**src/rtl/sram_ana_pkg.sv**
```systemverilog
// Shared definitions for the analog-level SRAM responder: full-scale helper,
// default hysteresis thresholds and the responder FSM state encoding.
package sram_ana_pkg;

  localparam int DEF_TH_HI = 170;
  localparam int DEF_TH_LO = 85;

  typedef enum logic [1:0] {
    ST_RUN,
    ST_SUSPECT,
    ST_FAULT
  } resp_state_t;

  function automatic int full_scale(input int ana_width);
    return (1 << ana_width) - 1;
  endfunction

endpackage

```
**src/rtl/ana_lane_decoder.sv**
```systemverilog
// One analog lane decoded to a bit with hysteresis; levels between the two
// thresholds keep the bit decoded on the previous clock edge.
module ana_lane_decoder
  import sram_ana_pkg::*;
#(
  parameter int ANA_WIDTH = 8,
  parameter int TH_HI     = DEF_TH_HI,
  parameter int TH_LO     = DEF_TH_LO
) (
  input  logic                 clk,
  input  logic                 rst,
  input  logic [ANA_WIDTH-1:0] level,
  output logic                 dec,
  output logic                 amb
);

  localparam logic [ANA_WIDTH-1:0] HI_LVL = ANA_WIDTH'(TH_HI);
  localparam logic [ANA_WIDTH-1:0] LO_LVL = ANA_WIDTH'(TH_LO);

  logic held_reg;
  logic is_hi;
  logic is_lo;

  assign is_hi = (level >= HI_LVL);
  assign is_lo = (level <= LO_LVL);
  assign amb   = !is_hi && !is_lo;
  assign dec   = is_hi ? 1'b1 : (is_lo ? 1'b0 : held_reg);

  always_ff @(posedge clk) begin
    if (rst) begin
      held_reg <= 1'b0;
    end else begin
      held_reg <= dec;
    end
  end

endmodule

```
**src/rtl/sram_ana_responder.sv**
```systemverilog
// SRAM responder driven by emulated analog lane levels, with a fault FSM that
// watches for an unstable write-enable. Optional stored parity: SRAM_RESP_PARITY_EN.
module sram_ana_responder
  import sram_ana_pkg::*;
#(
  parameter int DATA_WIDTH   = 8,
  parameter int ADDR_WIDTH   = 4,
  parameter int ANA_WIDTH    = 8,
  parameter int TH_HI        = DEF_TH_HI,
  parameter int TH_LO        = DEF_TH_LO,
  parameter int FAULT_CYCLES = 4
) (
  input  logic                                 clk,
  input  logic                                 rst,
  input  logic [ANA_WIDTH-1:0]                 we_a,
  input  logic [ADDR_WIDTH-1:0][ANA_WIDTH-1:0] addr_a,
  input  logic [DATA_WIDTH-1:0][ANA_WIDTH-1:0] din_a,
  output logic [DATA_WIDTH-1:0][ANA_WIDTH-1:0] dout_a,
  output logic                                 ambig,
  output logic                                 fault,
  output logic [7:0]                           drop_cnt
`ifdef SRAM_RESP_PARITY_EN
  ,
  output logic                                 parity_err
`endif
);

  localparam int DEPTH = 2 ** ADDR_WIDTH;
  localparam int CNT_W = ($clog2(FAULT_CYCLES + 1) > 2) ? $clog2(FAULT_CYCLES + 1) : 2;
  localparam logic [CNT_W-1:0] FAULT_LIM = CNT_W'(FAULT_CYCLES);
  localparam logic [CNT_W-1:0] EXIT_LIM  = CNT_W'(2);
  localparam logic [CNT_W-1:0] CNT_ONE   = CNT_W'(1);
  localparam logic [ANA_WIDTH-1:0] FULL  = ANA_WIDTH'(full_scale(ANA_WIDTH));

  logic                  we_dec;
  logic                  we_amb;
  logic [ADDR_WIDTH-1:0] addr_dec;
  logic [ADDR_WIDTH-1:0] addr_amb;
  logic [DATA_WIDTH-1:0] din_dec;
  logic [DATA_WIDTH-1:0] din_amb;

  ana_lane_decoder #(.ANA_WIDTH(ANA_WIDTH), .TH_HI(TH_HI), .TH_LO(TH_LO)) u_we_lane (
    .clk  (clk),
    .rst  (rst),
    .level(we_a),
    .dec  (we_dec),
    .amb  (we_amb)
  );

  for (genvar gi = 0; gi < ADDR_WIDTH; gi++) begin : g_addr_lane
    ana_lane_decoder #(.ANA_WIDTH(ANA_WIDTH), .TH_HI(TH_HI), .TH_LO(TH_LO)) u_lane (
      .clk  (clk),
      .rst  (rst),
      .level(addr_a[gi]),
      .dec  (addr_dec[gi]),
      .amb  (addr_amb[gi])
    );
  end

  for (genvar gi = 0; gi < DATA_WIDTH; gi++) begin : g_din_lane
    ana_lane_decoder #(.ANA_WIDTH(ANA_WIDTH), .TH_HI(TH_HI), .TH_LO(TH_LO)) u_lane (
      .clk  (clk),
      .rst  (rst),
      .level(din_a[gi]),
      .dec  (din_dec[gi]),
      .amb  (din_amb[gi])
    );
  end

  resp_state_t      state_reg, state_next;
  logic [CNT_W-1:0] cnt_reg, cnt_next;
  logic             wr_en;
  logic             wr_drop;

  assign ambig   = we_amb || (|addr_amb) || (|din_amb);
  assign fault   = (state_reg == ST_FAULT);
  // Blocked writes in FAULT are deliberately not counted as drops.
  assign wr_en   = !fault && we_dec && !ambig;
  assign wr_drop = !fault && we_dec && ambig;

  always_ff @(posedge clk) begin
    if (rst) begin
      state_reg <= ST_RUN;
      cnt_reg   <= '0;
    end else begin
      state_reg <= state_next;
      cnt_reg   <= cnt_next;
    end
  end

  // The counter tracks ambiguous we_a cycles in SUSPECT and clean idle cycles in FAULT.
  always_comb begin
    state_next = state_reg;
    cnt_next   = cnt_reg;
    case (state_reg)
      ST_RUN: begin
        if (we_amb) begin
          state_next = ST_SUSPECT;
          cnt_next   = CNT_ONE;
        end
      end
      ST_SUSPECT: begin
        if (!we_amb) begin
          state_next = ST_RUN;
          cnt_next   = '0;
        end else if (cnt_reg + CNT_ONE == FAULT_LIM) begin
          state_next = ST_FAULT;
          cnt_next   = '0;
        end else begin
          cnt_next = cnt_reg + CNT_ONE;
        end
      end
      ST_FAULT: begin
        if (we_amb || we_dec) begin
          cnt_next = '0;
        end else if (cnt_reg + CNT_ONE == EXIT_LIM) begin
          state_next = ST_RUN;
          cnt_next   = '0;
        end else begin
          cnt_next = cnt_reg + CNT_ONE;
        end
      end
      default: begin
        state_next = ST_RUN;
        cnt_next   = '0;
      end
    endcase
  end

  logic [DATA_WIDTH-1:0] mem [DEPTH];
  logic [DATA_WIDTH-1:0] rd_reg;
  logic [7:0]            drop_reg;

  always_ff @(posedge clk) begin
    if (rst) begin
      for (int i = 0; i < DEPTH; i++) begin
        mem[i] <= '0;
      end
      rd_reg <= '0;
    end else begin
      if (wr_en) begin
        mem[addr_dec] <= din_dec;
      end
      rd_reg <= wr_en ? din_dec : mem[addr_dec];
    end
  end

  always_ff @(posedge clk) begin
    if (rst) begin
      drop_reg <= '0;
    end else if (wr_drop && (drop_reg != 8'hFF)) begin
      drop_reg <= drop_reg + 8'd1;
    end
  end

  assign drop_cnt = drop_reg;

  for (genvar gi = 0; gi < DATA_WIDTH; gi++) begin : g_dout_lane
    assign dout_a[gi] = (!fault && rd_reg[gi]) ? FULL : '0;
  end

`ifdef SRAM_RESP_PARITY_EN
  logic par_mem [DEPTH];
  logic par_reg;

  always_ff @(posedge clk) begin
    if (rst) begin
      for (int i = 0; i < DEPTH; i++) begin
        par_mem[i] <= 1'b0;
      end
      par_reg <= 1'b0;
    end else begin
      if (wr_en) begin
        par_mem[addr_dec] <= ^din_dec;
      end
      par_reg <= wr_en ? ^din_dec : par_mem[addr_dec];
    end
  end

  assign parity_err = !fault && ((^rd_reg) != par_reg);
`endif

endmodule

```
**config.mk**
```make
export PLATFORM = ihp-sg13g2
export DESIGN_NAME = sram_ana_responder
export DESIGN_NICKNAME = d
export VERILOG_FILES = /design/src/rtl/sram_ana_pkg.sv /design/src/rtl/ana_lane_decoder.sv /design/src/rtl/sram_ana_responder.sv
export SDC_FILE = /design/constraint.sdc
export NUM_CORES = 1
export LEC_CHECK = 0
export BUFFER_PORTS_ARGS = -buffer_cell sg13g2_buf_2
export CORE_MARGIN = 20
export CORE_UTILIZATION = 55
export DETAILED_ROUTE_END_ITERATION = 12
export PLACE_DENSITY = 0.89
export SLEW_MARGIN = 10
export SYNTH_ARGS = -nofsm -noshare
export SYNTH_HDL_FRONTEND = slang
export SYNTH_SLANG_ARGS = --single-unit
export TNS_END_PERCENT = 1
```
**constraint.sdc**
```tcl
create_clock -name clk -period 2.1 [get_ports clk]
set_clock_uncertainty 0.2 [all_clocks]
set_input_delay 0.315 -clock clk [delete_from_list [all_inputs] [get_ports clk]]
set_output_delay 0.315 -clock clk [all_outputs]
set_load 0.05 [all_outputs]
```
==> run_results.csv, run 1 <==
group,metric,value,unit
global_route,grt_first_pass_wirelength,57500,um
finish,largest_register_ffs,128,
yosys,synth.most_common_cell,"sg13g2_dfrbpq_1",
drt,final_wirelength,37600,um
worst_setup_path,startpoint_type,"input pin",
clock_tree,cts_htree_levels,5,
drt,drt_first_pass_iters,5,
die,std_cell_rows,46,
timing,max_freq,496,MHz
finish,final_layout_size_suffix_gt1_frac,0.198,
power,irDropWorstVdd,6.62,mV
yosys,synth_area_leader_cell,"sg13g2_dfrbpq_1",
worst_setup_path,worstReg2RegStart,"g_addr_lane[2].u_lane.held_reg",
timing,drv_fanout,1,
drt,ant_nets,0,
clock_tree,cts_tree,"built",
yosys,synth.cells.most_frequent,"sg13g2_dfrbpq_1 (162), sg13g2_o21ai_1 (153), sg13g2_nand3b_1 (129)",
die,die_area,47300,um2
yosys,synth.ff_latch_count,162,
yosys,post_synth.cell_area_avg,17.4,um2
power,leakage_power_of_the_design,779,nW
placement,place.gp.congestion,0.621,
timing,layout_worst_path_cycle_share,0.960,
yosys,synth_cell_types,34,
clock_tree,cts_buffer_depth,3,
placement,port-buffer-count,166,
yosys,synth-seq-area-share,0.458,
timing,worst_slew_margin_rel,0.814,
timing,finalSetupViolations,0,
global_route,initial_antenna_violation_count,0,
run,max-cap-violations,0,
clock_tree,clock_buffer_count_from_cts,49,
drt,dr_wl_metal3,16500,um
yosys,synth-main-ff-cell,"sg13g2_dfrbpq_1",
timing,finalHoldWorstSlack,90.8,ps
worst_setup_path,regToRegEndpoint,"mem[7][3]",
clock_tree,insertion_delay,370,ps
die,core_outline_area,30800,um2
worst_setup_path,regToRegSetupSlack,190,ps
yosys,ys_warn_count,1,
worst_setup_path,worst-setup-path-type,"in -> reg",
finish,final_nets,1465,
placement,placedInstanceArea,19500,um2
drt,vias_after_detailed_routing,8570,
die,floorplan.tapcells,0,
drt,route.detailed.vias_per_inst,6.31,
global_route,grt_util_all_layers,0.103,
yosys,synth_largest_type_area_fraction,0.458,
worst_setup_path,setup.worst_path.end_class,"flip-flop",
drt,route.layer.metal2.wl,19300,um
worst_setup_path,arrival,2050,ps
global_route,grt-ovfl-total,0,
die,die_width,217,um
global_route,grt_max_degree,17,
timing,setup-tns-final,0,ps
worst_setup_path,r2r_cells,10,
drt,metal4_wirelength,1860,um
clock_tree,cts_post_setup_buffers_inserted,0,
timing,worst-slew-pin-transition,468,ps
timing,fin_crit,2020,ps
die,num_io_pins,180,
global_route,number_of_global_route_vias_before_repair,8418,
finish,max_flop_register,"mem",
timing,finalMaxSlewViolations,0,
timing,rsz_0062_raised_after_global_routing,"false",
timing,hold_viol,0,
outcome,outcome,"finished with violations",
die,floorplan.initialDensity,0.563,
worst_setup_path,cp_max_fo,8,
yosys,netlist_area,17300,um2
die,die_y,217,um
finish,areaGrowthSynthToFinish,21.7,%
clock_tree,cts-root-buf,"sg13g2_buf_8",
worst_setup_path,worstSetupEndpoint,"mem[15][6]",
power,power-per-cell-area,387,nW/um2
worst_setup_path,worstPathRequired,2130,ps
yosys,syn-instance-count,997,
worst_setup_path,startpoint,"rst",
drt,drcViolationCount,0,
drt,drt_first_iter_violations,540,
finish,antenna-diode-count,0,
placement,dpl_wire_length,28400,um
min_path,worstHoldPathType,"reg -> reg",
outcome,failed_checks,"max-fanout violations",
finish,fillCellCount,1316,
drt,wl_per_cell,27.7,um
yosys,synthTopCellsByArea,"sg13g2_dfrbpq_1 (46%), sg13g2_nand3b_1 (9.5%), sg13g2_o21ai_1 (8.0%), sg13g2_mux2_1 (4.6%), sg13g2_buf_1 (4.4%)",
finish,final_design_area_no_fill,21100,um2
clock_tree,clock_sink_count,162,
clock_tree,cts.clk_slew.worst_paths,20,ps
## critical path: stages
cell and delay [ps]:
sg13g2_dlygate4sd3_1 380, sg13g2_buf_2 110, sg13g2_nand2b_1 90, sg13g2_a221oi_1 100, sg13g2_nand4_1 170, sg13g2_nor4_2 150, sg13g2_buf_8 130, sg13g2_buf_1 110
sg13g2_nand3_1 140, sg13g2_buf_2 170, sg13g2_nand3b_1 90, sg13g2_o21ai_1 90
## area by class of cell
type | count | area, um2 | share of cell area
Timing Repair Buffer | 300 | 2770 | 0.131
Clock inverter | 2 | 10.9 | 0.000516
Tie cell | 162 | 1180 | 0.0558
Sequential cell | 162 | 7940 | 0.376
Clock buffer | 49 | 1500 | 0.0713
Multi-Input combinational cell | 655 | 7540 | 0.357
Inverter | 29 | 158 | 0.00749
## cell families after synthesis
| family | count (synthesis) | share of synthesized area |
|---|---|---|
| AO/OA/AOI/OAI | 264 | 0.155 |
| buffers and inverters | 179 | 0.107 |
| multiplexers | 61 | 0.0824 |
| XOR/XNOR | 1 | 0.000838 |
| AND/OR/NAND/NOR | 329 | 0.196 |
| flip-flops | 162 | 0.458 |
| other | 1 | 0.000419 |
## stage by stage
step	worst slack, ps	std cells	utilization	power, mW
after floorplan	130	1158	-	4.69
after global placement	1.41	1307	0.635	4.88
after detailed placement	-70.5	1307	0.635	4.90
after CTS	101	1359	0.684	8.17
after global routing	11.9	1359	0.685	8.38
final	84.2	1359	0.685	8.17
## layer usage
metal / vias to the layer above / track usage / share of wire
Metal4: 10 / 0.00250 / 0.050
Metal1: 4219 / - / -
Metal2: 3995 / 0.264 / 0.51
Metal3: 346 / 0.158 / 0.44
Metal5: - / 0 / 0.00096
## what timing repair did
item / in CTS / in global routing
endpoints found under the setup margin: 0 / 3
hold buffers: 1 / 0
endpoints found under the hold margin: 3 / 0
gates resized for setup: 0 / 2
## placed cells by master, fill, tap and decap left out, types with 33 or more instances in the layout
master and n:
sg13g2_a22oi_1 33, sg13g2_buf_1 86, sg13g2_buf_2 193, sg13g2_buf_8 39, sg13g2_dfrbpq_1 162, sg13g2_mux2_1 44, sg13g2_nand2_1 34, sg13g2_nand3b_1 129
sg13g2_nor2_1 46, sg13g2_o21ai_1 153, sg13g2_tiehi 162
## where the power goes
group | internal, mW | switching, mW
sequential | 4.21 | 0.0161
clock | 2.26 | 1.02
combinational | 0.306 | 0.353
## worst min-delay path by stage
stage,start,endpoint,slack [ps],depth (start not counted)
6_report,mem[8][7],mem[8][7],90,2
5_1_grt,din_a[31],g_din_lane[3].u_lane.held_reg,110,3
4_1_cts,din_a[31],g_din_lane[3].u_lane.held_reg,80,3
3_5_place_dp,mem[7][7],mem[7][7],90,2
3_3_place_gp,mem[14][7],mem[14][7],80,2
2_1_floorplan,mem[9][1],mem[9][1],70,2
(Power assumes the default switching activity.)
==> run 2, diff against run 1 <==
--- a/config.mk
+++ b/config.mk
@@ -9,9 +9,10 @@
 export CORE_MARGIN = 20
 export CORE_UTILIZATION = 55
 export DETAILED_ROUTE_END_ITERATION = 12
-export PLACE_DENSITY = 0.89
+export PLACE_DENSITY = 0.88
 export SLEW_MARGIN = 10
 export SYNTH_ARGS = -nofsm -noshare
 export SYNTH_HDL_FRONTEND = slang
+export SYNTH_HIERARCHICAL = 1
 export SYNTH_SLANG_ARGS = --single-unit
 export TNS_END_PERCENT = 1
==> run_results.csv, run 2 <==
group,metric,value,unit
timing,setup-tns-final,0,ps
yosys,post_synth.cell_area_avg,15.7,um2
placement,placed_cells,1468,
yosys,synthTopCellsByArea,"sg13g2_dfrbpq_1 (45%), sg13g2_nand2_1 (11%), sg13g2_o21ai_1 (8.3%), sg13g2_mux4_1 (6.9%), sg13g2_buf_1 (4.1%)",
yosys,netlist_area,17700,um2
die,die_y,219,um
placement,dp_slack,-111,ps
global_route,grt_max_degree,17,
power,power-per-cell-area,368,nW/um2
die,std_cell_rows,46,
drt,drt_first_pass_iters,4,
global_route,grt_util_all_layers,0.108,
finish,largest_register_ffs,128,
power,leakage_power_of_the_design,717,nW
clock_tree,clock_sink_count,162,
die,floorplan.initialDensity,0.569,
clock_tree,clock_buffer_count_from_cts,49,
drt,final_wirelength,39100,um
die,die_area,48200,um2
finish,layout_commonest_cell,"sg13g2_nand2_1",
die,num_io_pins,180,
timing,layout_worst_path_cycle_share,0.951,
placement,place.gp.congestion,0.610,
drt,metal4_wirelength,2110,um
timing,fin_crit,2000,ps
global_route,number_of_global_route_vias_before_repair,8877,
outcome,failed_checks,"max-fanout violations",
yosys,synth_area_leader_cell,"sg13g2_dfrbpq_1",
timing,finalSetupViolations,0,
yosys,synth_cell_types,30,
yosys,synth.cells.most_frequent,"sg13g2_nand2_1 (274), sg13g2_dfrbpq_1 (162), sg13g2_o21ai_1 (162)",
finish,layout.cells.most_common_list,"sg13g2_nand2_1 (274), sg13g2_buf_2 (203), sg13g2_o21ai_1 (162), sg13g2_dfrbpq_1 (162), sg13g2_tiehi (162)",
clock_tree,cts_tree,"built",
finish,max_flop_register,"mem",
finish,final_layout_size_suffix_gt1_frac,0.205,
yosys,syn-instance-count,1125,
clock_tree,cts_post_setup_buffers_inserted,0,
timing,worst_slew_margin_rel,0.786,
yosys,ys_warn_count,16,
clock_tree,cts.clk_slew.worst_paths,30,ps
drt,route.detailed.vias_per_inst,5.95,
worst_setup_path,startpoint_type,"input pin",
die,core_outline_area,31100,um2
yosys,synth.ff_latch_count,162,
clock_tree,cts_buffer_depth,3,
die,die_width,219,um
worst_setup_path,startpoint,"din_a[26]",
timing,max_freq,501,MHz
finish,layout.cells.non_filler,1534,
drt,ant_nets,0,
drt,top_layer_used,"Metal4",
worst_setup_path,path_cells,"buf_2 > o21ai_1 > a21o_1 > mux2_1 > nor4_2 > buf_1 > and4_1 > inv_1 > buf_4",
min_path,min-delay-start,"addr_a[15]",
global_route,initial_antenna_violation_count,0,
worst_setup_path,cp_max_fo,3,
worst_setup_path,worstPathRequired,1580,ps
drt,vias_after_detailed_routing,9134,
timing,hold_viol,0,
min_path,worstHoldPathType,"in -> reg",
yosys,synth-seq-area-share,0.448,
worst_setup_path,setup.worst_path.end_class,"primary output",
outcome,outcome,"finished with violations",
global_route,grt_first_pass_wirelength,61000,um
power,irDropWorstVdd,7.02,mV
drt,dr_wl_metal3,15700,um
run,max-cap-violations,0,
timing,finalMaxSlewViolations,0,
finish,final_nets,1640,
worst_setup_path,worst-setup-path-type,"in -> out",
finish,areaGrowthSynthToFinish,26.5,%
yosys,synth.most_common_cell,"sg13g2_nand2_1",
timing,final.setup.worst_slack,102,ps
finish,antenna-diode-count,0,
drt,wl_per_cell,25.5,um
drt,route.layer.metal2.wl,21300,um
worst_setup_path,r2r_cells,10,
drt,drcViolationCount,0,
worst_setup_path,worstReg2RegStart,"u_we_lane/held_reg",
clock_tree,insertion_delay,380,ps
worst_setup_path,arrival,1480,ps
timing,rsz_0062_raised_after_global_routing,"false",
placement,port-buffer-count,166,
clock_tree,cts-root-buf,"sg13g2_buf_8",
die,floorplan.tapcells,0,
worst_setup_path,master_of_the_slowest_instance_on_the_critical_path,"sg13g2_nor4_2",
timing,finalHoldWorstSlack,27.8,ps
clock_tree,cts_htree_levels,5,
placement,dpl_wire_length,29900,um
timing,worst-slew-pin-transition,535,ps
min_path,min_delay_path_depth,4,
placement,placedInstanceArea,20600,um2
finish,final_design_area_no_fill,22400,um2
yosys,synth-main-ff-cell,"sg13g2_dfrbpq_1",
worst_setup_path,worst_path_largest_cell_delay,240,ps
global_route,grt-ovfl-total,0,
power,design_power_total,8.24,mW
drt,drt_first_iter_violations,595,
finish,fin_util,0.719,
timing,drv_fanout,1,
yosys,synth_largest_type_area_fraction,0.448,
==> run 2: path summary, 6_finish.rpt <==
| check | slack (ps) | endpoint |
|---|---|---|
| max | 100 | ambig |
| min | 30 | g_addr_lane[1].u_lane/held_reg |
| max reg2reg | 190 | mem[5][6] |
| min reg2reg | 100 | mem[13][2] |
==> run 2: critical path, delay by kind of cell <==
kind / cells / cell delay [ps]
AO/OA/AOI/OAI: 2 / 210
buffers and inverters: 4 / 400
AND/OR/NAND/NOR: 2 / 440
multiplexers: 1 / 120
==> run 2: repair_timing <==
| item | 4_1_cts | 5_1_grt |
|---|---|---|
| gates resized for setup | 0 | 6 |
| hold buffers | 15 | 0 |
| hold endpoints to repair | 11 | 0 |
| endpoints found under the setup margin | 0 | 79 |
==> run 2: cells by family (layout without fill, tap and decap cells) <==
kind of cell | count (synthesis) | after routing | share of synthesized area
other | 14 | 162 | 0.00574
XOR/XNOR | 6 | 6 | 0.00492
buffers and inverters | 136 | 397 | 0.0710
multiplexers | 46 | 46 | 0.0832
AND/OR/NAND/NOR | 504 | 504 | 0.248
AO/OA/AOI/OAI | 257 | 257 | 0.139
flip-flops | 162 | 162 | 0.448
==> run 2: power breakdown <==
group	internal [mW]	switching, mW	total (mW)
combinational	0.345	0.382	0.727
clock	2.26	1.03	3.29
sequential	4.21	0.0141	4.22
total	6.82	1.43	8.24
==> run 2: area by class of cell <==
type	instances	area [um2]
fill	1309	8740
multi-input combinational	813	8430
sequential	162	7940
timing repair buffer	338	3290
clock buffer	49	1500
tie	162	1180
inverter	8	43.5
clock inverter	2	10.9
==> run 2: per-layer routing <==
metal	vias up	global-route usage
Metal1	4630	-
Metal2	4161	0.296
Metal3	343	0.150
Metal4	0	0.00248
Metal5	-	0
==> run 3, diff against run 2 <==
--- a/config.mk
+++ b/config.mk
@@ -5,7 +5,9 @@
 export SDC_FILE = /design/constraint.sdc
 export NUM_CORES = 1
 export LEC_CHECK = 0
+export ABC_AREA = 1
 export BUFFER_PORTS_ARGS = -buffer_cell sg13g2_buf_2
+export CORE_ASPECT_RATIO = 1.4
 export CORE_MARGIN = 20
 export CORE_UTILIZATION = 55
 export DETAILED_ROUTE_END_ITERATION = 12
@@ -15,4 +17,3 @@
 export SYNTH_HDL_FRONTEND = slang
 export SYNTH_HIERARCHICAL = 1
 export SYNTH_SLANG_ARGS = --single-unit
-export TNS_END_PERCENT = 1
==> run_results.csv, run 3 <==
group,metric,value,unit
outcome,outcome,"finished with violations",
outcome,failed_checks,"max-fanout violations",
timing,fin_crit,2010,ps
worst_setup_path,startpoint_type,"input pin",
drt,drt_first_pass_iters,4,
placement,place.gp.congestion,0.624,
finish,layout_commonest_cell,"sg13g2_nand2_1",
worst_setup_path,master_of_the_slowest_instance_on_the_critical_path,"sg13g2_dlygate4sd3_1",
global_route,grt_max_degree,17,
placement,dpl_wire_length,30300,um
clock_tree,cts_tree,"built",
clock_tree,clock_buffer_count_from_cts,49,
power,sequentialPowerShare,0.519,
yosys,synth.ff_latch_count,162,
global_route,grt-ovfl-total,0,
yosys,post_synth.cell_area_avg,13.7,um2
finish,final_nets,1826,
yosys,synthTopCellsByArea,"sg13g2_dfrbpq_1 (43%), sg13g2_nand2_1 (15%), sg13g2_nand2_2 (9.6%), sg13g2_nand3_1 (7.7%), sg13g2_nor2_1 (3.4%)",
yosys,syn-instance-count,1349,
power,p_int,6.69,mW
yosys,synth_area_leader_cell,"sg13g2_dfrbpq_1",
finish,layout.cells.most_common_list,"sg13g2_nand2_1 (373), sg13g2_buf_2 (185), sg13g2_nand2_2 (163)",
worst_setup_path,worst-setup-path-type,"in -> out",
die,floorplan.tapcells,0,
die,num_io_pins,180,
drt,drcViolationCount,0,
finish,layout.cells.non_filler,1720,
finish,fin_util,0.694,
finish,final_layout_size_suffix_gt1_frac,0.296,
worst_setup_path,worstPathRequired,1580,ps
clock_tree,cts_buffer_depth,3,
clock_tree,insertion_delay,370,ps
worst_setup_path,cp_max_fo,2,
timing,finalHoldWorstSlack,30.3,ps
drt,route.layer.metal2.wl,20900,um
yosys,ys_warn_count,16,
drt,vias_after_detailed_routing,9599,
timing,hold_viol,0,
power,leakage_power_of_the_design,809,nW
clock_tree,cts-root-buf,"sg13g2_buf_8",
drt,drt_first_iter_violations,676,
yosys,netlist_area,18500,um2
finish,max_flop_register,"mem",
die,die_area,50100,um2
power,fraction_of_power_consumed_by_the_clock_network,0.403,
timing,drv_fanout,1,
timing,worst_slew_margin_rel,0.828,
run,max-cap-violations,0,
yosys,synth_largest_type_area_fraction,0.429,
finish,areaGrowthSynthToFinish,22.7,%
die,core_outline_area,32700,um2
timing,layout_worst_path_cycle_share,0.955,
timing,worst-slew-pin-transition,430,ps
die,floorplan.initialDensity,0.566,
finish,seqCellArea,7940,um2
worst_setup_path,regToRegSetupSlack,340,ps
yosys,synth-main-ff-cell,"sg13g2_dfrbpq_1",
timing,max_freq,499,MHz
power,irDropWorstVdd,12.2,mV
drt,dr_wl_metal3,16400,um
die,die_width,195,um
finish,largest_register_ffs,128,
timing,finalMaxSlewViolations,0,
min_path,worstHoldPathType,"in -> reg",
die,die_y,257,um
finish,fillCellCount,1434,
die,std_cell_rows,56,
drt,metal4_wirelength,3950,um
worst_setup_path,critPathTopFamily,"buffers and inverters",
power,power-per-cell-area,359,nW/um2
global_route,number_of_global_route_vias_before_repair,9485,
global_route,initial_antenna_violation_count,0,
placement,placed_cells,1652,
power,power_frac_comb,0.078,
clock_tree,clock_sink_count,162,
drt,route.detailed.vias_per_inst,5.58,
power,sw_frac_of_total,0.178,
finish,multi_input_comb_area,8420,um2
timing,rsz_0062_raised_after_global_routing,"false",
yosys,synth.cells.most_frequent,"sg13g2_nand2_1 (373), sg13g2_nand2_2 (163), sg13g2_dfrbpq_1 (162)",
worst_setup_path,path_cells,"dlygate4sd3_1 > buf_2 > inv_1 > nand2_2 > and2_1 > nor2_2 > nand2_1 > nor2b_2 > nand2_2 > buf_2",
worst_setup_path,arrival,1490,ps
power,design_power_total,8.14,mW
worst_setup_path,setup.worst_path.end_class,"primary output",
clock_tree,cts.clk_slew.worst_paths,20,ps
yosys,synth_cell_types,30,
yosys,synth-seq-area-share,0.429,
clock_tree,cts_htree_levels,5,
finish,antenna-diode-count,0,
yosys,synth.most_common_cell,"sg13g2_nand2_1",
drt,wl_per_cell,24.0,um
drt,final_wirelength,41300,um
global_route,grt_first_pass_wirelength,64700,um
drt,ant_nets,0,
worst_setup_path,worst_path_largest_cell_delay,360,ps
placement,port-buffer-count,166,
worst_setup_path,crit_buf_inv,4,
power,switching_power,1.45,mW
global_route,grt_util_all_layers,0.111,
timing,finalSetupViolations,0,
## run 3: worst register-to-register path: cells and delay by family, from the launching register on
kind	cells	stage delay, ps
buf+inv	4	520
simple gates	6	750
flops	1	170
## run 3: cells by family after synthesis
kind of cell              synth area share
AOI/OAI and AO/OA                   0.0443
and+or+nand+nor                      0.406
other                              0.00549
buffers and inverters                0.111
xor gates and xnor gates           0.00392
DFF                                  0.429
## run 3: per-layer routing
metal   global-route usage  vias up  share of wire
Metal1                   -     4855              -
Metal2               0.297     4250           0.51
Metal3               0.150      485           0.40
Metal4              0.0161        9          0.096
Metal5                   0        -         0.0020
## run 3: power by group through the flow
stage	Sequential (mW)	Combinational [mW]	Clock, mW
global route	4.23	0.692	3.42
global placement	4.26	0.574	0
floorplan	4.27	0.367	0
CTS	4.23	0.617	3.28
finish	4.23	0.633	3.28
detailed placement	4.26	0.589	0
## run 3: area by class of cell
cell class	instances	area share
multi-input combinational	956	0.370
sequential	162	0.349
timing repair buffer	296	0.128
clock buffer	49	0.0662
tie	162	0.0518
inverter	93	0.0336
clock inverter	2	0.000479
## run 3: worst paths after layout
path / cells past startpoint / from / to
max reg2reg: 10 / g_addr_lane[1].u_lane/held_reg / mem[8][2]
min: 5 / din_a[14] / g_din_lane[1].u_lane/held_reg
min reg2reg: 2 / mem[14][3] / mem[14][3]
max: 10 / din_a[63] / ambig
## run 3: through the flow
stage	instance area, um2	setup TNS [ps]	setup WS (ps)
detailed placement	20900	-933	-65.6
floorplan	19600	0	227
global route	22700	0	5.39
global placement	20900	-25.3	-19.0
finish	22700	0	94.2
CTS	22700	0	121
## run 3: timing repair
item / 4_1_cts / 5_1_grt
setup buffers: 0 / 2
resized for setup: 0 / 1
endpoints found under the hold margin: 11 / 0
hold buffers: 15 / 0
endpoints found under the setup margin: 0 / 5
